Note: the PDK is modified. The flow below ran on IHP SG13G2 with a modified .lib file, in which the cells' delays, pin capacitances and power were randomly rescaled. The results are therefore not those of the original IHP SG13G2. The other PDK files (.lef, .gds, wire RC) are unchanged.

===== config.mk =====
export PLATFORM = ihp-sg13g2
export DESIGN_NAME = ilog_sequencer
export DESIGN_NICKNAME = d
export VERILOG_FILES = /design/src/rtl/ilog_pkg.sv /design/src/rtl/ilog_op_fifo.sv /design/src/rtl/ilog_sequencer.sv
export SDC_FILE = /design/constraint.sdc
export NUM_CORES = 1
export LEC_CHECK = 0
export ABC_AREA = 1
export BUFFER_PORTS_ARGS = -buffer_cell sg13g2_buf_4
export CAP_MARGIN = 25
export CORE_UTILIZATION = 25
export CTS_CLUSTER_SIZE = 6
export DETAILED_ROUTE_END_ITERATION = 8
export GPL_ROUTABILITY_DRIVEN = 0
export LIB_FILES = /design/modified/sg13g2_stdcell_typ_1p20V_25C.lib
export PLACE_DENSITY = 0.46
export SYNTH_ARGS = -nofsm -noshare
export SYNTH_HDL_FRONTEND = slang
export SYNTH_SLANG_ARGS = --single-unit

===== constraint.sdc =====
create_clock -name clk -period 1.95 [get_ports clk]
set_input_delay 0.0975 -clock clk [delete_from_list [all_inputs] [get_ports clk]]
set_output_delay 0.0975 -clock clk [all_outputs]
set_load 0.01 [all_outputs]

===== src/rtl/ilog_pkg.sv =====
// Shared types and constants for the integer-log sequencer and its operand FIFO.
package ilog_pkg;

  localparam int ILOG_W = 16;

  typedef enum logic [1:0] {
    IDLE  = 2'd0,
    ISSUE = 2'd1,
    WAIT  = 2'd2,
    DRAIN = 2'd3
  } state_t;

  localparam logic [1:0] ERR_OK   = 2'b00;
  localparam logic [1:0] ERR_BASE = 2'b01;
  localparam logic [1:0] ERR_TMO  = 2'b10;

  typedef struct packed {
    logic [ILOG_W-1:0] c;
    logic [ILOG_W-1:0] j;
  } operand_t;

endpackage


===== src/rtl/ilog_op_fifo.sv =====
// DEPTH-entry synchronous FIFO for {c, j} operand pairs; head is read combinationally.
module ilog_op_fifo #(
  parameter int WIDTH = 32,
  parameter int DEPTH = 4
) (
  input  logic             clk,
  input  logic             rst_n,
  input  logic             push,
  input  logic [WIDTH-1:0] wdata,
  input  logic             pop,
  output logic [WIDTH-1:0] rdata,
  output logic             full,
  output logic             empty
);

  localparam int AW = $clog2(DEPTH);
  localparam logic [AW:0]   CNT_ONE  = (AW+1)'(1);
  localparam logic [AW-1:0] PTR_ONE  = AW'(1);
  localparam logic [AW:0]   CNT_FULL = (AW+1)'(DEPTH);

  logic [WIDTH-1:0] mem [DEPTH];
  logic [AW-1:0]    wr_ptr;
  logic [AW-1:0]    rd_ptr;
  logic [AW:0]      count;
  logic             wr;
  logic             rd;

  // A pop frees the slot being written, so a full FIFO may push and pop together.
  assign wr    = push && (!full || pop);
  assign rd    = pop && !empty;
  assign full  = (count == CNT_FULL);
  assign empty = (count == '0);
  assign rdata = mem[rd_ptr];

  always_ff @(posedge clk) begin
    if (wr) mem[wr_ptr] <= wdata;
  end

  always_ff @(posedge clk or negedge rst_n) begin
    if (!rst_n) begin
      wr_ptr <= '0;
      rd_ptr <= '0;
      count  <= '0;
    end else begin
      if (wr) wr_ptr <= wr_ptr + PTR_ONE;
      if (rd) rd_ptr <= rd_ptr + PTR_ONE;
      case ({wr, rd})
        2'b10:   count <= count + CNT_ONE;
        2'b01:   count <= count - CNT_ONE;
        default: count <= count;
      endcase
    end
  end

endmodule


===== src/rtl/ilog_sequencer.sv =====
// Front-end for the integer-log engine: buffers operand pairs, runs one job at a time,
// guards against non-terminating bases and hung engines, and streams results out.
module ilog_sequencer
  import ilog_pkg::*;
#(
  parameter int W     = 16,
  parameter int DEPTH = 4,
  parameter int TMO   = 1024
) (
  input  logic         clk,
  input  logic         rst_n,
  input  logic         in_valid,
  output logic         in_ready,
  input  logic [W-1:0] in_c,
  input  logic [W-1:0] in_j,
  output logic         eng_start,
  output logic [W-1:0] eng_c,
  output logic [W-1:0] eng_j,
  input  logic         eng_done,
  input  logic [W-1:0] eng_g,
  output logic         eng_clr,
  output logic         res_valid,
  input  logic         res_ready,
  output logic [W-1:0] res_g,
  output logic [1:0]   res_err,
  output logic         busy
);

  localparam int            TW       = (TMO > 1) ? $clog2(TMO) : 1;
  localparam logic [TW-1:0] TMR_LAST = TW'(TMO - 1);
  localparam logic [TW-1:0] TMR_ONE  = TW'(1);
  localparam logic [W-1:0]  MIN_BASE = W'(2);

  state_t           state;
  state_t           state_nxt;
  logic             ready_q;
  logic             full;
  logic             empty;
  logic             push;
  logic             pop;
  logic [2*W-1:0]   head;
  logic [W-1:0]     head_c;
  logic [W-1:0]     head_j;
  logic             dispatch;
  logic             bad_base;
  logic             done_now;
  logic             tmo_now;
  logic [TW-1:0]    timer;

  // in_ready stays low until the first edge after reset release.
  always_ff @(posedge clk or negedge rst_n) begin
    if (!rst_n) ready_q <= 1'b0;
    else        ready_q <= 1'b1;
  end

  assign in_ready = ready_q && !full;
  assign push     = in_valid && in_ready;
  assign pop      = dispatch;
  assign head_c   = head[2*W-1:W];
  assign head_j   = head[W-1:0];

  ilog_op_fifo #(
    .WIDTH (2*W),
    .DEPTH (DEPTH)
  ) u_fifo (
    .clk   (clk),
    .rst_n (rst_n),
    .push  (push),
    .wdata ({in_c, in_j}),
    .pop   (pop),
    .rdata (head),
    .full  (full),
    .empty (empty)
  );

  assign dispatch = (state == IDLE) && !empty && !res_valid;
  assign bad_base = (head_c < MIN_BASE);
  assign done_now = (state == WAIT) && eng_done;
  assign tmo_now  = (state == WAIT) && !eng_done && (timer == TMR_LAST);
  assign busy     = (state != IDLE) || !empty || res_valid;

  always_ff @(posedge clk or negedge rst_n) begin
    if (!rst_n) state <= IDLE;
    else        state <= state_nxt;
  end

  // Done is ignored during ISSUE; DRAIN waits for a lingering done to fall before reuse.
  always_comb begin
    state_nxt = state;
    case (state)
      IDLE:    if (dispatch && !bad_base) state_nxt = ISSUE;
      ISSUE:   state_nxt = WAIT;
      WAIT:    if (done_now || tmo_now) state_nxt = DRAIN;
      DRAIN:   if (!eng_done) state_nxt = IDLE;
      default: state_nxt = IDLE;
    endcase
  end

  always_comb begin
    eng_start = (state == ISSUE) || (state == WAIT);
  end

  always_ff @(posedge clk or negedge rst_n) begin
    if (!rst_n) begin
      eng_c   <= '0;
      eng_j   <= '0;
      timer   <= '0;
      eng_clr <= 1'b0;
    end else begin
      eng_clr <= done_now || tmo_now;
      if (dispatch && !bad_base) begin
        eng_c <= head_c;
        eng_j <= head_j;
        timer <= '0;
      end else if (state == WAIT) begin
        timer <= timer + TMR_ONE;
      end
    end
  end

  always_ff @(posedge clk or negedge rst_n) begin
    if (!rst_n) begin
      res_valid <= 1'b0;
      res_g     <= '0;
      res_err   <= ERR_OK;
    end else if (dispatch && bad_base) begin
      res_valid <= 1'b1;
      res_g     <= '0;
      res_err   <= ERR_BASE;
    end else if (done_now) begin
      res_valid <= 1'b1;
      res_g     <= eng_g;
      res_err   <= ERR_OK;
    end else if (tmo_now) begin
      res_valid <= 1'b1;
      res_g     <= '0;
      res_err   <= ERR_TMO;
    end else if (res_valid && res_ready) begin
      res_valid <= 1'b0;
    end
  end

endmodule


===== ihp-sg13g2_excerpts/config.mk =====
# Some lines of ihp-sg13g2/config.mk
# The design's config.mk overrides what is set with ?=.
export DONT_USE_CELLS += \
sg13g2_lgcp_1 \
sg13g2_sighold \
sg13g2_slgcp_1 \
sg13g2_dfrbp_2
export IO_PLACER_V ?= Metal2
export IO_PLACER_H ?= Metal3
export MIN_ROUTING_LAYER    ?= Metal2
export MAX_ROUTING_LAYER    ?= Metal5

===== ihp-sg13g2_excerpts/tech.lef =====
# Some lines of ihp-sg13g2/lef/sg13g2_tech.lef
LAYER Metal1
  TYPE ROUTING ;
  DIRECTION HORIZONTAL ;
  PITCH 0.42 ;
  WIDTH 0.16 ;
END Metal1
LAYER Metal2
  TYPE ROUTING ;
  DIRECTION VERTICAL ;
  PITCH 0.48 ;
  WIDTH 0.20 ;
END Metal2
LAYER Metal3
  TYPE ROUTING ;
  DIRECTION HORIZONTAL ;
  PITCH 0.42 ;
  WIDTH 0.20 ;
END Metal3
LAYER Metal4
  TYPE ROUTING ;
  DIRECTION VERTICAL ;
  PITCH 0.48 ;
  WIDTH 0.20 ;
END Metal4
LAYER Metal5
  TYPE ROUTING ;
  DIRECTION HORIZONTAL ;
  PITCH 0.42 ;
  WIDTH 0.20 ;
END Metal5
# Some lines of ihp-sg13g2/lef/sg13g2_stdcell.lef
SITE CoreSite
  CLASS CORE ;
  SIZE 0.48 BY 3.78 ;
END CoreSite

===== ihp-sg13g2_excerpts/setRC.tcl =====
# Some lines of ihp-sg13g2/setRC.tcl
# kohm/um and pF/um, for estimates until the routed wires are extracted.
set_layer_rc -layer Metal2 -resistance 2.53519E-03 -capacitance 1.69121E-04
set_layer_rc -layer Metal3 -resistance 1.54329E-03 -capacitance 1.82832E-04
set_layer_rc -layer Metal4 -resistance 6.31424E-04 -capacitance 1.66454E-04
set_layer_rc -layer Metal5 -resistance 6.84051E-04 -capacitance 8.57431E-05
set_wire_rc -signal -resistance 2.07259E-03 -capacitance 1.73072E-04
set_wire_rc -clock -resistance 2.48603E-03 -capacitance 1.44812E-04

===== ihp-sg13g2_excerpts/modified/cells.lib =====
/* modified .lib: these are not the original PDK's values */
/* An excerpt, not the whole library; the values are the modified ones that the flow read. It holds,
   for a selection of cell families, the type with the most total area after synthesis of the first
   run. Some cells of the worst setup path after layout of the first run are included. Delay tables
   are given for some arcs of that path, cut to the rows and columns near its slews and loads.
   Further tables are examples, with their first few index points only. Other cells, attributes and
   tables are omitted. */
/* /design/modified/sg13g2_stdcell_typ_1p20V_25C.lib (modified) */
library (sg13g2_stdcell_typ_1p20V_25C) {
  delay_model : table_lookup;
  capacitive_load_unit (1,pf);
  leakage_power_unit : "1pW";
  time_unit : "1ns";
  voltage_unit : "1V";
  input_threshold_pct_fall : 50;
  input_threshold_pct_rise : 50;
  nom_voltage : 1.2;
  output_threshold_pct_fall : 50;
  output_threshold_pct_rise : 50;
  slew_lower_threshold_pct_fall : 20;
  slew_lower_threshold_pct_rise : 20;
  slew_upper_threshold_pct_fall : 80;
  slew_upper_threshold_pct_rise : 80;
  power_lut_template (POWER_7x7ds1) {
    variable_1 : input_transition_time;
    variable_2 : total_output_net_capacitance;
  }
  lu_table_template (TIMING_DELAY_7x7ds1) {
    variable_1 : input_net_transition;
    variable_2 : total_output_net_capacitance;
  }
  power_lut_template (passive_POWER_7x1ds1) {
    variable_1 : input_transition_time;
  }
  cell (sg13g2_a21oi_1) {
    area : 9.072;
    cell_leakage_power : 129.359;
    pin (Y) {
      direction : "output";
      function : "!((A1*A2)+B1)";
    }
    pin (A1) {
      direction : "input";
      capacitance : 0.00337559;
    }
    pin (A2) {
      direction : "input";
      capacitance : 0.00341543;
    }
    pin (B1) {
      direction : "input";
      capacitance : 0.00322368;
    }
  }
  cell (sg13g2_a21oi_2) {
    area : 14.5152;
    pin (Y) {
      direction : "output";
      function : "!((A1*A2)+B1)";
      timing () {
        related_pin : "A1";
        timing_sense : negative_unate;
        timing_type : combinational;
        cell_rise (TIMING_DELAY_7x7ds1) {
          index_1 ("0.0186, 0.0966");
          index_2 ("0.001, 0.0468");
          values ( \
            "0.051227, 0.214224", \
            "0.0807575, 0.253072" \
          );
        }
      }
    }
    pin (A1) {
      direction : "input";
      capacitance : 0.0065106;
    }
    pin (A2) {
      direction : "input";
      capacitance : 0.00680991;
    }
    pin (B1) {
      direction : "input";
      capacitance : 0.00631692;
    }
  }
  cell (sg13g2_and3_1) {
    area : 12.7008;
    cell_leakage_power : 305.057;
    pin (X) {
      direction : "output";
      function : "(A*B*C)";
      timing () {
        related_pin : "A";
        timing_sense : positive_unate;
        timing_type : combinational;
        cell_rise (TIMING_DELAY_7x7ds1) {
          index_1 ("0.0186, 0.0966");
          index_2 ("0.001, 0.0234");
          values ( \
            "0.141144, 0.259848", \
            "0.191069, 0.310574" \
          );
        }
      }
    }
    pin (A) {
      direction : "input";
      capacitance : 0.00220608;
    }
    pin (B) {
      direction : "input";
      capacitance : 0.00218754;
    }
    pin (C) {
      direction : "input";
      capacitance : 0.00219456;
    }
  }
  cell (sg13g2_buf_2) {
    area : 9.072;
    cell_leakage_power : 292.287;
    pin (X) {
      direction : "output";
      function : "A";
    }
    pin (A) {
      direction : "input";
      capacitance : 0.00214779;
    }
  }
  cell (sg13g2_buf_8) {
    area : 23.5872;
    pin (X) {
      direction : "output";
      function : "A";
      timing () {
        related_pin : "A";
        timing_sense : positive_unate;
        timing_type : combinational;
        cell_rise (TIMING_DELAY_7x7ds1) {
          index_1 ("0.0186, 0.0966, 0.174");
          index_2 ("0.001, 0.1872");
          values ( \
            "0.0653684, 0.150592", \
            "0.109604, 0.196203", \
            "0.138383, 0.22728" \
          );
        }
      }
    }
    pin (A) {
      direction : "input";
      capacitance : 0.00702394;
    }
  }
  cell (sg13g2_dfrbpq_1) {
    area : 48.9888;
    cell_leakage_power : 745.353;
    pin (Q) {
      direction : "output";
      function : "IQ";
    }
    pin (CLK) {
      direction : "input";
      capacitance : 0.00301895;
      internal_power () {
        rise_power (passive_POWER_7x1ds1) {
          index_1 ("0.0186, 0.0966, 0.174");
          values ( \
            "0.0102735, 0.00991427, 0.00993882" \
          );
        }
      }
    }
    pin (D) {
      direction : "input";
      capacitance : 0.00154739;
    }
    pin (RESET_B) {
      direction : "input";
      capacitance : 0.00554446;
    }
    ff (IQ,IQN) {
      clear : "RESET_B'";
      clocked_on : "CLK";
      next_state : "D";
    }
  }
  cell (sg13g2_dfrbpq_2) {
    area : 50.8032;
    pin (Q) {
      direction : "output";
      function : "IQ";
      timing () {
        related_pin : "CLK";
        timing_sense : non_unate;
        timing_type : rising_edge;
        cell_fall (TIMING_DELAY_7x7ds1) {
          index_1 ("0.0186, 0.0966, 0.174");
          index_2 ("0.001, 0.0468, 0.078");
          values ( \
            "0.200155, 0.275003, 0.317074", \
            "0.245248, 0.320009, 0.362125", \
            "0.275626, 0.350381, 0.392502" \
          );
        }
      }
    }
    pin (CLK) {
      direction : "input";
      capacitance : 0.00302918;
    }
    pin (D) {
      direction : "input";
      capacitance : 0.00155138;
    }
    pin (RESET_B) {
      direction : "input";
      capacitance : 0.00559248;
    }
    ff (IQ,IQN) {
      clear : "RESET_B'";
      clocked_on : "CLK";
      next_state : "D";
    }
  }
  cell (sg13g2_inv_1) {
    area : 5.4432;
    cell_leakage_power : 127.896;
    pin (Y) {
      direction : "output";
      function : "!(A)";
      timing () {
        related_pin : "A";
        timing_sense : negative_unate;
        timing_type : combinational;
        cell_rise (TIMING_DELAY_7x7ds1) {
          index_1 ("0.0186, 0.0966");
          index_2 ("0.001, 0.0234");
          values ( \
            "0.0246776, 0.101876", \
            "0.0478001, 0.152855" \
          );
        }
      }
    }
    pin (A) {
      direction : "input";
      capacitance : 0.0026954;
    }
  }
  cell (sg13g2_mux2_1) {
    area : 18.144;
    cell_leakage_power : 320.241;
    pin (X) {
      direction : "output";
      function : "(!S*A0)+(S*A1)";
      timing () {
        related_pin : "A0";
        timing_sense : positive_unate;
        timing_type : combinational;
        cell_rise (TIMING_DELAY_7x7ds1) {
          index_1 ("0.0186, 0.0966");
          index_2 ("0.001, 0.0234");
          values ( \
            "0.139195, 0.263619", \
            "0.201765, 0.326775" \
          );
        }
      }
    }
    pin (A0) {
      direction : "input";
      capacitance : 0.00305861;
    }
    pin (A1) {
      direction : "input";
      capacitance : 0.00317307;
    }
    pin (S) {
      direction : "input";
      capacitance : 0.00555534;
    }
  }
  cell (sg13g2_nand2_1) {
    area : 7.2576;
    cell_leakage_power : 130.805;
    pin (Y) {
      direction : "output";
      function : "!(A*B)";
      timing () {
        related_pin : "A";
        timing_sense : negative_unate;
        timing_type : combinational;
        cell_fall (TIMING_DELAY_7x7ds1) {
          index_1 ("0.0186, 0.0966, 0.174");
          index_2 ("0.001, 0.0234, 0.039");
          values ( \
            "0.0488419, 0.20111, 0.30437", \
            "0.0857485, 0.26827, 0.372887", \
            "0.106552, 0.325941, 0.437708" \
          );
        }
      }
      internal_power () {
        related_pin : "B";
        rise_power (POWER_7x7ds1) {
          index_1 ("0.0186, 0.0966, 0.174");
          index_2 ("0.001, 0.0234, 0.039");
          values ( \
            "0.00172634, 0.00185691, 0.00183506", \
            "0.00159133, 0.00173643, 0.00174103", \
            "0.00169429, 0.00168186, 0.0017147" \
          );
        }
      }
    }
    pin (A) {
      direction : "input";
      capacitance : 0.00256848;
    }
    pin (B) {
      direction : "input";
      capacitance : 0.00265053;
    }
  }
  cell (sg13g2_nor2_1) {
    area : 7.2576;
    cell_leakage_power : 160.042;
    pin (Y) {
      direction : "output";
      function : "!(A+B)";
      timing () {
        related_pin : "A";
        timing_sense : negative_unate;
        timing_type : combinational;
        cell_rise (TIMING_DELAY_7x7ds1) {
          index_1 ("0.0186, 0.0966, 0.174");
          index_2 ("0.001, 0.0234, 0.039");
          values ( \
            "0.0780231, 0.321626, 0.488615", \
            "0.122036, 0.379514, 0.547065", \
            "0.14595, 0.430025, 0.599712" \
          );
        }
      }
    }
    pin (A) {
      direction : "input";
      capacitance : 0.00349678;
    }
    pin (B) {
      direction : "input";
      capacitance : 0.00335692;
    }
  }
  cell (sg13g2_o21ai_1) {
    area : 9.072;
    cell_leakage_power : 154.501;
    pin (Y) {
      direction : "output";
      function : "!((A1+A2)*B1)";
      timing () {
        related_pin : "A2";
        timing_sense : negative_unate;
        timing_type : combinational;
        cell_rise (TIMING_DELAY_7x7ds1) {
          index_1 ("0.0186, 0.0966");
          index_2 ("0.001, 0.0234");
          values ( \
            "0.0672564, 0.248819", \
            "0.101082, 0.289791" \
          );
        }
      }
      internal_power () {
        related_pin : "B1";
        rise_power (POWER_7x7ds1) {
          index_1 ("0.0186, 0.0966, 0.174");
          index_2 ("0.001, 0.0234, 0.039");
          values ( \
            "0.00150174, 0.00195714, 0.00195038", \
            "0.00136574, 0.00174785, 0.0017824", \
            "0.00149723, 0.00161957, 0.00174049" \
          );
        }
      }
    }
    pin (A1) {
      direction : "input";
      capacitance : 0.00276467;
    }
    pin (A2) {
      direction : "input";
      capacitance : 0.00273929;
    }
    pin (B1) {
      direction : "input";
      capacitance : 0.0026319;
    }
  }
  cell (sg13g2_or2_2) {
    area : 10.8864;
    cell_leakage_power : 408.529;
    pin (X) {
      direction : "output";
      function : "(A+B)";
      timing () {
        related_pin : "B";
        timing_sense : positive_unate;
        timing_type : combinational;
        cell_fall (TIMING_DELAY_7x7ds1) {
          index_1 ("0.0186, 0.0966");
          index_2 ("0.001, 0.0468");
          values ( \
            "0.116512, 0.196639", \
            "0.15153, 0.231907" \
          );
        }
      }
    }
    pin (A) {
      direction : "input";
      capacitance : 0.00233329;
    }
    pin (B) {
      direction : "input";
      capacitance : 0.00216945;
    }
  }
  cell (sg13g2_tiehi) {
    area : 7.2576;
    cell_leakage_power : 68.518;
    pin (L_HI) {
      direction : "output";
      function : "1";
    }
  }
  cell (sg13g2_xnor2_1) {
    area : 14.5152;
    cell_leakage_power : 290.203;
    pin (Y) {
      direction : "output";
      function : "!(A^B)";
      timing () {
        related_pin : "A";
        timing_sense : non_unate;
        timing_type : combinational;
        cell_rise (TIMING_DELAY_7x7ds1) {
          index_1 ("0.0186, 0.0966, 0.174");
          index_2 ("0.001, 0.0234, 0.039");
          values ( \
            "0.0641874, 0.21997, 0.326089", \
            "0.0966866, 0.257928, 0.364477", \
            "0.116876, 0.290713, 0.398183" \
          );
        }
      }
    }
    pin (A) {
      direction : "input";
      capacitance : 0.00539692;
    }
    pin (B) {
      direction : "input";
      capacitance : 0.00488478;
    }
  }
}

The following results are with the modified .lib, not the original.
Cells and area after synthesis of the first run, for the excerpt's cell types --
Instances and area:
- dfrbpq_1 | count 200, area of all instances 9797.8 µm²
- o21ai_1 | count 236, area of all instances 2141.0 µm²
- nand2_1 | count 236, area of all instances 1712.8 µm²
- inv_1 | count 122, area of all instances 664.1 µm²
- a21oi_1 | count 57, area of all instances 517.1 µm²
- mux2_1 | count 18, area of all instances 326.6 µm²
- buf_2 | count 28, area of all instances 254.0 µm²
- xnor2_1 | count 9, area of all instances 130.6 µm²
- and3_1 | count 4, area of all instances 50.8 µm²
- or2_2 | count 4, area of all instances 43.5 µm²
- nor2_1 | count 4, area of all instances 29.0 µm²
- buf_8 | count 1, area of all instances 23.6 µm²
- tiehi | count 1, area of all instances 7.3 µm²
- other types (11) | count 69, area of all instances 656.8 µm²
- total | count 989, area of all instances 16355.0 µm²

Worst setup path after layout of the first run, arc by arc --
Extracted parasitics: loads include the wires, and delays are computed at the effective capacitance, not at the whole load.
Start of the path: kind reg-to-reg, clock arrival at the launching flip-flop 0.4162 ns
Arcs:
- dfrbpq_2 | timing arc CLK to Q, transitions rise to fall, wire delay to the input 0.0000 ns, input slew 0.0361 ns, load capacitance 0.0358 pF, arc delay 0.2669 ns
- buf_8 | timing arc A to X, transitions fall to fall, wire delay to the input 0.0002 ns, input slew 0.0807 ns, load capacitance 0.0370 pF, arc delay 0.1232 ns
- buf_1 | timing arc A to X, transitions fall to fall, wire delay to the input 0.0007 ns, input slew 0.0355 ns, load capacitance 0.0141 pF, arc delay 0.1078 ns
- a21oi_2 | timing arc A1 to Y, transitions fall to rise, wire delay to the input 0.0002 ns, input slew 0.0610 ns, load capacitance 0.0101 pF, arc delay 0.1006 ns
- o21ai_1 | timing arc B1 to Y, transitions rise to fall, wire delay to the input 0.0002 ns, input slew 0.0820 ns, load capacitance 0.0031 pF, arc delay 0.0662 ns
- o21ai_1 | timing arc B1 to Y, transitions fall to rise, wire delay to the input 0.0000 ns, input slew 0.0531 ns, load capacitance 0.0104 pF, arc delay 0.0840 ns
- nand2_1 | timing arc A to Y, transitions rise to fall, wire delay to the input 0.0001 ns, input slew 0.1538 ns, load capacitance 0.0028 pF, arc delay 0.1181 ns
- or2_1 | timing arc B to X, transitions fall to fall, wire delay to the input 0.0000 ns, input slew 0.0856 ns, load capacitance 0.0034 pF, arc delay 0.1230 ns
- or2_2 | timing arc B to X, transitions fall to fall, wire delay to the input 0.0000 ns, input slew 0.0305 ns, load capacitance 0.0123 pF, arc delay 0.1415 ns
- buf_1 | timing arc A to X, transitions fall to fall, wire delay to the input 0.0003 ns, input slew 0.0463 ns, load capacitance 0.0024 pF, arc delay 0.0794 ns
- or2_2 | timing arc B to X, transitions fall to fall, wire delay to the input 0.0000 ns, input slew 0.0223 ns, load capacitance 0.0138 pF, arc delay 0.1405 ns
- o21ai_1 | timing arc A2 to Y, transitions fall to rise, wire delay to the input 0.0003 ns, input slew 0.0483 ns, load capacitance 0.0080 pF, arc delay 0.1378 ns
- buf_8 | timing arc A to X, transitions rise to rise, wire delay to the input 0.0000 ns, input slew 0.1306 ns, load capacitance 0.0451 pF, arc delay 0.1424 ns
- buf_8 | timing arc A to X, transitions rise to rise, wire delay to the input 0.0012 ns, input slew 0.0457 ns, load capacitance 0.0126 pF, arc delay 0.0860 ns
- o21ai_1 | timing arc A2 to Y, transitions rise to fall, wire delay to the input 0.0001 ns, input slew 0.0247 ns, load capacitance 0.0056 pF, arc delay 0.0698 ns
End of the path: arrival time 2.2067 ns, data required time 2.2130 ns, setup slack 0.0063 ns

The following results are with the modified .lib, not the original.
==> impl_metrics.toml, run 1 <==
[run_status]
status = "finished, violations left"
violations = "max-fanout violations"

[flow_run]
cap_violations = 0

[setup_path]
r2r-end = "res_g[3]"
endpoint_kind = "flip-flop"
worstSetupStartpointType = "flip-flop"
reg2reg_depth = 14
regToRegStartpoint = "u_fifo.rd_ptr[0]"
crit_fanout = 8
crit_required_ps = 2210
critical_path_class = "reg -> reg"
regToRegSetupSlack_ps = 6
crit_arrival_ps = 2210

[die]
start_util = 0.253
die_w_um = 291
io_pins = 108
die_h_um = 291
rows = 67
taps = 0
die_area_um2 = 84600
core_um2 = 64700

[timing]
finClkSkew_ps = 8.04
post-route-period-util = 0.997
worst_pin_slew_ps = 308
drv_fanout = 1
maxSlewViolCount = 0
max_clock_freq_mhz = 514
worst_slack_ps = 6.33
rsz0062_at_grt = "yes"
setup_viol = 0
slew_headroom = 0.877
min_period_ps = 1940
finalHoldViolCount = 0

[cells_and_area]
drive_gt1_frac = 0.195
n_antenna_cell = 0
nets = 1511
synthToLayoutAreaGrowth_pct = 40.0
final_core_util = 0.354
fin_area_um2 = 22900

[detailed_routing]
ant_nets = 0
dr.pass1.iters = 4
vias = 7483
route.metal3.wl_um = 16000
wl_per_cell_um = 22.9
drt-initial-drc-count = 212
wirelength_um = 33600
drc = 0
metal2Wirelength_um = 17600
metal4_length_um = 39
viasPerCell = 5.11

[clock_network]
clock-sinks = 200
clk_pin_slew_ps = 40
clockBufferDepth = 3
cts_tree = "built"
clk_latency_ps = 420
root_buffer = "buf_8"
cts-buffers-inserted = 49
htree_levels = 5

[logic_synthesis]
yosysSeqAreaShare = 0.599
synth_area_leaders = "dfrbpq_1 60%, o21ai_1 13%, nand2_1 10%, inv_1 4.1%, a21oi_1 3.2%"
yosysTopAreaCellShare = 0.599
syn_area_per_cell_um2 = 16.5
synth_ff_type = "dfrbpq_1"
ys_seq_elements = 200
yosys.area.top_type = "dfrbpq_1"
syn-cell-area_um2 = 16400
synth_common_cells = "236 x nand2_1, 236 x o21ai_1, 200 x dfrbpq_1"
yosysWarnings = 1
synth_cell_type_count = 24
syn_inst = 989

[place]
dp_hpwl_um = 25800
placed_cell_area_um2 = 19600
portBuffers = 107
pre_cts_slack_ps = -213

[pwr]
p_int_mw = 11.5
clkPwrFrac = 0.200
powerDensity_nw_per_um2 = 691
p_sw_mw = 4.33
p_seq_frac = 0.518
p_leak_nw = 3380
p_comb_frac = 0.282
ir_worst_vdd_uv = 11800
switching_share = 0.274

[global_routing]
grt_first_pass_wirelength_um = 51900
grt_overflow_total = 0
grt_max_degree = 17
first_global_vias = 8175
antenna_found_initial = 0
grt_usage = 0.0522

[worst_hold_path]
hold_end = "u_fifo.wr_ptr[0]"
hold_path_class = "in -> reg"
min_path_cells = 4
hp-start = "in_valid"
[critical path, stage by stage, from the launching register on]
cell      delay, ps
dfrbpq_2        270
buf_8           120
buf_1           110
a21oi_2         100
o21ai_1          70
o21ai_1          80
nand2_1         120
or2_1           120
or2_2           140
buf_1            80
or2_2           140
o21ai_1         140
buf_8           140
buf_8            90
o21ai_1          70
[worst max path at each step]
stage / start / endpoint / slack, ps / cells after the start
floorplan: u_fifo.rd_ptr[0] / timer[6] / 170 / 12
global placement: u_fifo.rd_ptr[1] / eng_c[0] / -180 / 14
detailed placement: u_fifo.rd_ptr[1] / eng_c[5] / -210 / 14
CTS: u_fifo.rd_ptr[0] / eng_j[15] / -20 / 14
global route: u_fifo.rd_ptr[0] / res_g[2] / -150 / 13
finish: u_fifo.rd_ptr[0] / res_g[3] / 6 / 14
[stage by stage]
stage / TNS [ps] / hold slack, ps / cells / power (mW)
after floorplan: 0 / 186 / 1117 / 10.3
after detailed placement: -8840 / 279 / 1338 / 12.1
after CTS: -134 / 90.8 / 1451 / 15.5
final: 0 / 82.8 / 1464 / 15.8
after global placement: -7910 / 279 / 1338 / 12.1
after global routing: -5410 / 56.7 / 1464 / 16.9
[what timing repair did]
| item | CTS | global route |
|---|---|---|
| endpoints found under the hold margin | 148 | 0 |
| gates resized for setup | 30 | 86 |
| pin swaps | 5 | 14 |
| setup buffers | 5 | 13 |
| hold buffers | 51 | 0 |
| endpoints found under the setup margin | 61 | 147 |
[registers in the layout, summed over array words and instances (netlist names)]
register and cells:
u_fifo.wr_ptr 2, res_err 2, timer 10, state 2
u_fifo.mem 128, res_g 16, ready_q 1, u_fifo.count 3
eng_j 16, eng_c 16, u_fifo.rd_ptr 2, res_valid 1
eng_clr 1
[cell families (layout without fill, tap and decap cells)]
family          Yosys count  count (layout)  synth area share
buf+inv                 186             533            0.0759
compound gates          299             299             0.167
simple gates            272             272             0.126
other cells               1             129          0.000444
xor+xnor                 13              13            0.0115
flops                   200             200             0.599
mux                      18              18            0.0200
[power groups by stage]
stage                     Combinational [mW]  Clock (mW)  Sequential, mW
after global placement                  3.86           0            8.22
after CTS                               4.10        3.26            8.18
after detailed placement                3.90           0            8.22
after floorplan                         2.25           0            8.08
final                                   4.46        3.16            8.18
after global routing                    5.11        3.41            8.34
[metal layers]
metal	GRT usage	part of all wire
Metal5	0	0
Metal4	0	0.0012
Metal3	0.0936	0.48
Metal2	0.117	0.52
[cell usage in the layout (no fill, tap or decap), drive strengths merged, types with 13 or more instances in the layout]
| cell | count |
|---|---|
| a21oi | 57 |
| buf | 355 |
| dfrbpq | 200 |
| dlygate4sd3 | 51 |
| inv | 127 |
| mux2 | 18 |
| nand2 | 236 |
| nand3 | 13 |
| o21ai | 236 |
| tiehi | 129 |
[layout make-up]
class	instances	area [µm²]
Multi-Input combinational cell	602	5460
Timing Repair Buffer	349	4370
Inverter	127	709
Fill cell	4161	41800
Tie cell	129	936
Sequential cell	200	9800
Clock buffer	57	1620
(Power assumes the default switching activity.)
==> inputs of run 2 (changes only) <==
--- a/config.mk
+++ b/config.mk
@@ -8,12 +8,14 @@
 export ABC_AREA = 1
 export BUFFER_PORTS_ARGS = -buffer_cell sg13g2_buf_4
 export CAP_MARGIN = 25
+export CORE_ASPECT_RATIO = 1.25
 export CORE_UTILIZATION = 25
 export CTS_CLUSTER_SIZE = 6
 export DETAILED_ROUTE_END_ITERATION = 8
 export GPL_ROUTABILITY_DRIVEN = 0
 export LIB_FILES = /design/modified/sg13g2_stdcell_typ_1p20V_25C.lib
-export PLACE_DENSITY = 0.46
+export PLACE_DENSITY_LB_ADDON = 0.3
 export SYNTH_ARGS = -nofsm -noshare
 export SYNTH_HDL_FRONTEND = slang
+export SYNTH_HIERARCHICAL = 1
 export SYNTH_SLANG_ARGS = --single-unit
The following results are with the modified .lib, not the original.
==> impl_metrics.toml, run 2 <==
[global_routing]
antenna_found_initial = 0
grt_first_pass_wirelength_um = 53900
first_global_vias = 8292
grt_max_degree = 17
grt_usage = 0.0542
grt_overflow_total = 0

[timing]
setup_tns_ps = -106
finalHoldViolCount = 0
finClkSkew_ps = 9.73
rsz0062_at_grt = "yes"
min_period_ps = 1980
post-route-period-util = 1.02
fin_hold_ws_ps = 34.3
worst_slack_ps = -33.2
max_clock_freq_mhz = 504
drv_fanout = 1
worst_pin_slew_ps = 296
slew_headroom = 0.882
maxSlewViolCount = 0
setup_viol = 6

[detailed_routing]
dr.pass1.iters = 4
ant_nets = 0
route.metal3.wl_um = 15100
metal4_length_um = 481
wirelength_um = 35500
metal2Wirelength_um = 19900
drc = 0
vias = 7965
wl_per_cell_um = 23.4
drt-initial-drc-count = 361
viasPerCell = 5.25

[die]
taps = 0
start_util = 0.255
io_pins = 108
core_um2 = 65200
die_w_um = 266
die_area_um2 = 85900
rows = 75
die_h_um = 323

[setup_path]
crit_fanout = 8
endpoint_kind = "flip-flop"
critical_path.max_stage_delay_ps = 250
critPathBufInv = 8
reg2reg_depth = 14
crit_slowest_cell = "or4_1"
worstSetupStartpointType = "flip-flop"
crit_arrival_ps = 2140
cp.depth = 14
path_cells = "or2_2 -> inv_4 -> buf_8 -> nand2_2 -> inv_2 -> or4_1 -> inv_2 -> or3_1 -> buf_2 -> nand4_1 -> buf_4 -> buf_16 -> buf_8 -> o21ai_1"
critical_path_class = "reg -> reg"
crit_required_ps = 2110
cpLargestDelayFamily = "simple AND/OR/NAND/NOR gates"

[logic_synthesis]
synth_cell_type_count = 25
syn-cell-area_um2 = 16600
yosys.area.top_type = "dfrbpq_1"
synth_common_cells = "267 x nand2_1, 200 x dfrbpq_1, 184 x o21ai_1"
synth_area_leaders = "dfrbpq_1 59%, nand2_1 12%, o21ai_1 10%, inv_1 4.9%, a21oi_1 3.8%"
synth_most_common_cell = "nand2_1"
syn_area_per_cell_um2 = 16.2
syn_inst = 1024
ys_seq_elements = 200
yosysSeqAreaShare = 0.590
yosysTopAreaCellShare = 0.590
synth_ff_type = "dfrbpq_1"
yosysWarnings = 4

[place]
portBuffers = 107
pre_cts_slack_ps = -239
dp_hpwl_um = 26800
placedCellCount = 1356

[clock_network]
clk_pin_slew_ps = 30
htree_levels = 5
cts-buffers-inserted = 49
clock-sinks = 200
root_buffer = "buf_16"
clockBufferDepth = 3
clk_latency_ps = 340
cts_tree = "built"

[cells_and_area]
final_cell_mix = "198 x nand2_1, 198 x dfrbpq_1, 184 x o21ai_1"
nets = 1564
synthToLayoutAreaGrowth_pct = 51.8
final_core_util = 0.387
largest_reg_flops = 128
stdcell_count = 1517
n_antenna_cell = 0
top_register = "u_fifo/mem"
drive_gt1_frac = 0.239

[pwr]
p_leak_nw = 3340
powerDensity_nw_per_um2 = 678
ir_worst_vdd_uv = 13300

[run_status]
violations = "max-fanout violations, negative setup slack"
status = "finished, violations left"

[flow_run]
cap_violations = 0

[worst_hold_path]
hold_path_class = "in -> async"
-- run 2: metal layers --
metal | vias up | part of all wire | GRT usage
Metal1 | 4314 | - | -
Metal2 | 3579 | 0.56 | 0.133
Metal3 | 72 | 0.43 | 0.0878
Metal4 | 0 | 0.014 | 0.0000993
Metal5 | - | 0 | 0
-- run 2: kinds of logic after synthesis --
kind of cell           synth area share
AND/OR/NAND/NOR                   0.145
AO/OA/AOI/OAI                     0.162
buffers and inverters            0.0967
flip-flops                        0.590
XOR/XNOR                        0.00611
other                          0.000873
-- run 2: layout make-up --
cell class | instances | area (µm²)
fill | 4062 | 40000
sequential | 200 | 9800
timing repair buffer | 372 | 5780
multi-input combinational | 608 | 5510
clock buffer | 57 | 2340
tie | 129 | 936
inverter | 151 | 858
-- run 2: repair_timing --
item | CTS | global route
gates cloned | 0 | 0
setup buffers | 33 | 35
pin swaps | 9 | 24
gates resized for setup | 53 | 238
hold buffers | 49 | 0
hold endpoints to repair | 69 | 0
endpoints found under the setup margin | 156 | 175
-- run 2: where the power goes --
| part | switching (mW) | internal, mW | total [mW] |
|---|---|---|---|
| clock network | 1.40 | 2.80 | 4.20 |
| logic | 2.57 | 2.25 | 4.82 |
| registers | 0.645 | 7.43 | 8.08 |
| total | 4.61 | 12.5 | 17.1 |
-- run 2: worst paths after layout --
path,slack (ps),endpoint,from
worst min-delay path,30,eng_clr,rst_n
worst min register to register,360,u_fifo/mem[0][29],u_fifo/mem[0][29]
worst max-delay path,-30,u_fifo/mem[1][17],u_fifo/count[1]
min in group clk,40,state[1],eng_done
max in group asynchronous,1220,eng_c[5],rst_n
worst max register to register,-30,u_fifo/mem[1][17],u_fifo/count[1]
-- run 2: per-stage QoR --
stage               power [mW]  instance area [µm²]
floorplan                 10.1                17500
global placement          11.7                19600
detailed placement        11.8                19600
CTS                       16.4                23200
global route              18.1                25200
finish                    17.1                25200
==> inputs of run 3 (changes only) <==
==> constraint.sdc (replaced) <==
create_clock -name clk -period 1.95 [get_ports clk]
set_input_delay 0.2925 -clock clk [delete_from_list [all_inputs] [get_ports clk]]
set_output_delay 0.2925 -clock clk [all_outputs]
set_load 0.01 [all_outputs]
The following results are with the modified .lib, not the original.
==> impl_metrics.toml, run 3 (synthesis results as in run 2) <==
[detailed_routing]
drt-initial-drc-count = 296
vias = 7692
wirelength_um = 35100
drc = 0
ant_nets = 0
wl_per_cell_um = 24.0
viasPerCell = 5.26
dr.pass1.iters = 4

[clock_network]
cts-buffers-inserted = 49
clock-sinks = 200
cts_tree = "built"
clockBufferDepth = 3
cts_hold_buffers = 0
clk_latency_ps = 330
htree_levels = 5
clk_pin_slew_ps = 30
root_buffer = "buf_16"

[run_status]
violations = "max-fanout violations, negative setup slack"
status = "finished, violations left"

[setup_path]
path_cells = "or2_2 -> inv_2 -> buf_2 -> nand2_2 -> inv_2 -> or4_1 -> inv_2 -> or3_1 -> buf_2 -> nand4_1 -> buf_4 -> buf_8 -> buf_16 -> buf_16 -> o21ai_1"
endpoint_kind = "flip-flop"
crit_slowest_cell = "or4_1"
crit_arrival_ps = 2140
crit_required_ps = 2120
critical_path_class = "reg -> reg"
path_common_cell = "inv_2"
crit_fanout = 8
critical_path.max_stage_delay_ps = 240
worstSetupStartpointType = "flip-flop"

[timing]
post-route-period-util = 1.01
drv_fanout = 1
max_clock_freq_mhz = 507
finalHoldViolCount = 0
slew_headroom = 0.883
worst_pin_slew_ps = 292
finClkSkew_ps = 8.67
min_period_ps = 1970
maxSlewViolCount = 0
rsz0062_at_grt = "yes"
setup_viol = 4
worst_slack_ps = -22.9

[place]
placed_cell_area_um2 = 19500
portBuffers = 107
placedCellCount = 1349
dp_hpwl_um = 26600

[cells_and_area]
top_register = "u_fifo/mem"
synthToLayoutAreaGrowth_pct = 48.5
fill_cells = 4105
drive_gt1_frac = 0.269
n_antenna_cell = 0
final_core_util = 0.379
largest_reg_flops = 128
fin_area_um2 = 24700
layout_commonest_cell = "dfrbpq_1"
nets = 1510
final_cell_mix = "198 x dfrbpq_1, 184 x o21ai_1, 174 x nand2_1"
stdcell_count = 1463

[worst_hold_path]
hold_path_class = "in -> reg"

[die]
taps = 0
die_area_um2 = 85900
die_h_um = 323
die_w_um = 266
io_pins = 108
start_util = 0.255
rows = 75
core_um2 = 65200

[global_routing]
grt_first_pass_wirelength_um = 51800
first_global_vias = 7982
grt_max_degree = 17
grt_overflow_total = 0
grt_usage = 0.0524
antenna_found_initial = 0

[pwr]
powerDensity_nw_per_um2 = 691
total_power_mw = 17.1
ir_worst_vdd_uv = 17800
p_int_mw = 12.4
p_leak_nw = 3360
switching_share = 0.270
clkPwrFrac = 0.246
p_comb_frac = 0.277
p_seq_frac = 0.477
p_sw_mw = 4.61

[flow_run]
cap_violations = 0
## run 3: critical path, delay by kind of cell, from the launching register on
kind,cells,cell delay [ps]
buf+inv,9,800
compound gates,1,100
flops,1,220
simple gates,5,700
## run 3: path summary, 6_finish.rpt
path / from / to / slack [ps] / cells after the start
min in group asynchronous: rst_n / eng_j[6] / 220 / 1
max reg2reg: u_fifo/count[1] / u_fifo/mem[1][23] / -20 / 15
min reg2reg: res_g[6] / res_g[6] / 350 / 2
max in group asynchronous: rst_n / eng_c[5] / 1070 / 3
max: u_fifo/count[1] / u_fifo/mem[1][23] / -20 / 15
min: res_ready / res_valid / 140 / 2
## run 3: routing by layer
metal   routed length [µm]  global-route usage  up-vias
Metal5                   0                   0        -
Metal4                 594             0.00109        0
Metal3               14900              0.0840       75
Metal2               19600               0.129     3415
Metal1                   -                   -     4202
## run 3: layout make-up
type                            count  area (µm²)  area share
Sequential cell                   200        9800       0.397
Multi-Input combinational cell    608        5610       0.227
Timing Repair Buffer              318        5130       0.208
Clock buffer                       57        2340      0.0948
Tie cell                          129         936      0.0379
Inverter                          151         858      0.0348
## run 3: per-stage QoR
stage | worst slack, ps | setup TNS (ps) | hold slack (ps)
finish | -22.9 | -31.3 | 138
global route | -126 | -5140 | 102
CTS | -1.39 | -1.39 | 94.3
detailed placement | -239 | -11670 | 348
global placement | -186 | -8310 | 344
floorplan | 122 | 0 | 320
## run 3: power by group through the flow
stage	combinational [mW]	sequential (mW)	clock (mW)
after floorplan	2.18	7.95	0
after global placement	3.65	8.11	0
after detailed placement	3.70	8.12	0
after CTS	3.88	8.09	4.27
after global routing	5.33	8.29	4.46
final	4.73	8.14	4.20
## run 3: timing repair
| item | CTS | global route |
|---|---|---|
| setup buffers | 24 | 39 |
| gates resized for setup | 38 | 297 |
| pin swaps | 8 | 37 |
| setup endpoints to repair | 170 | 186 |
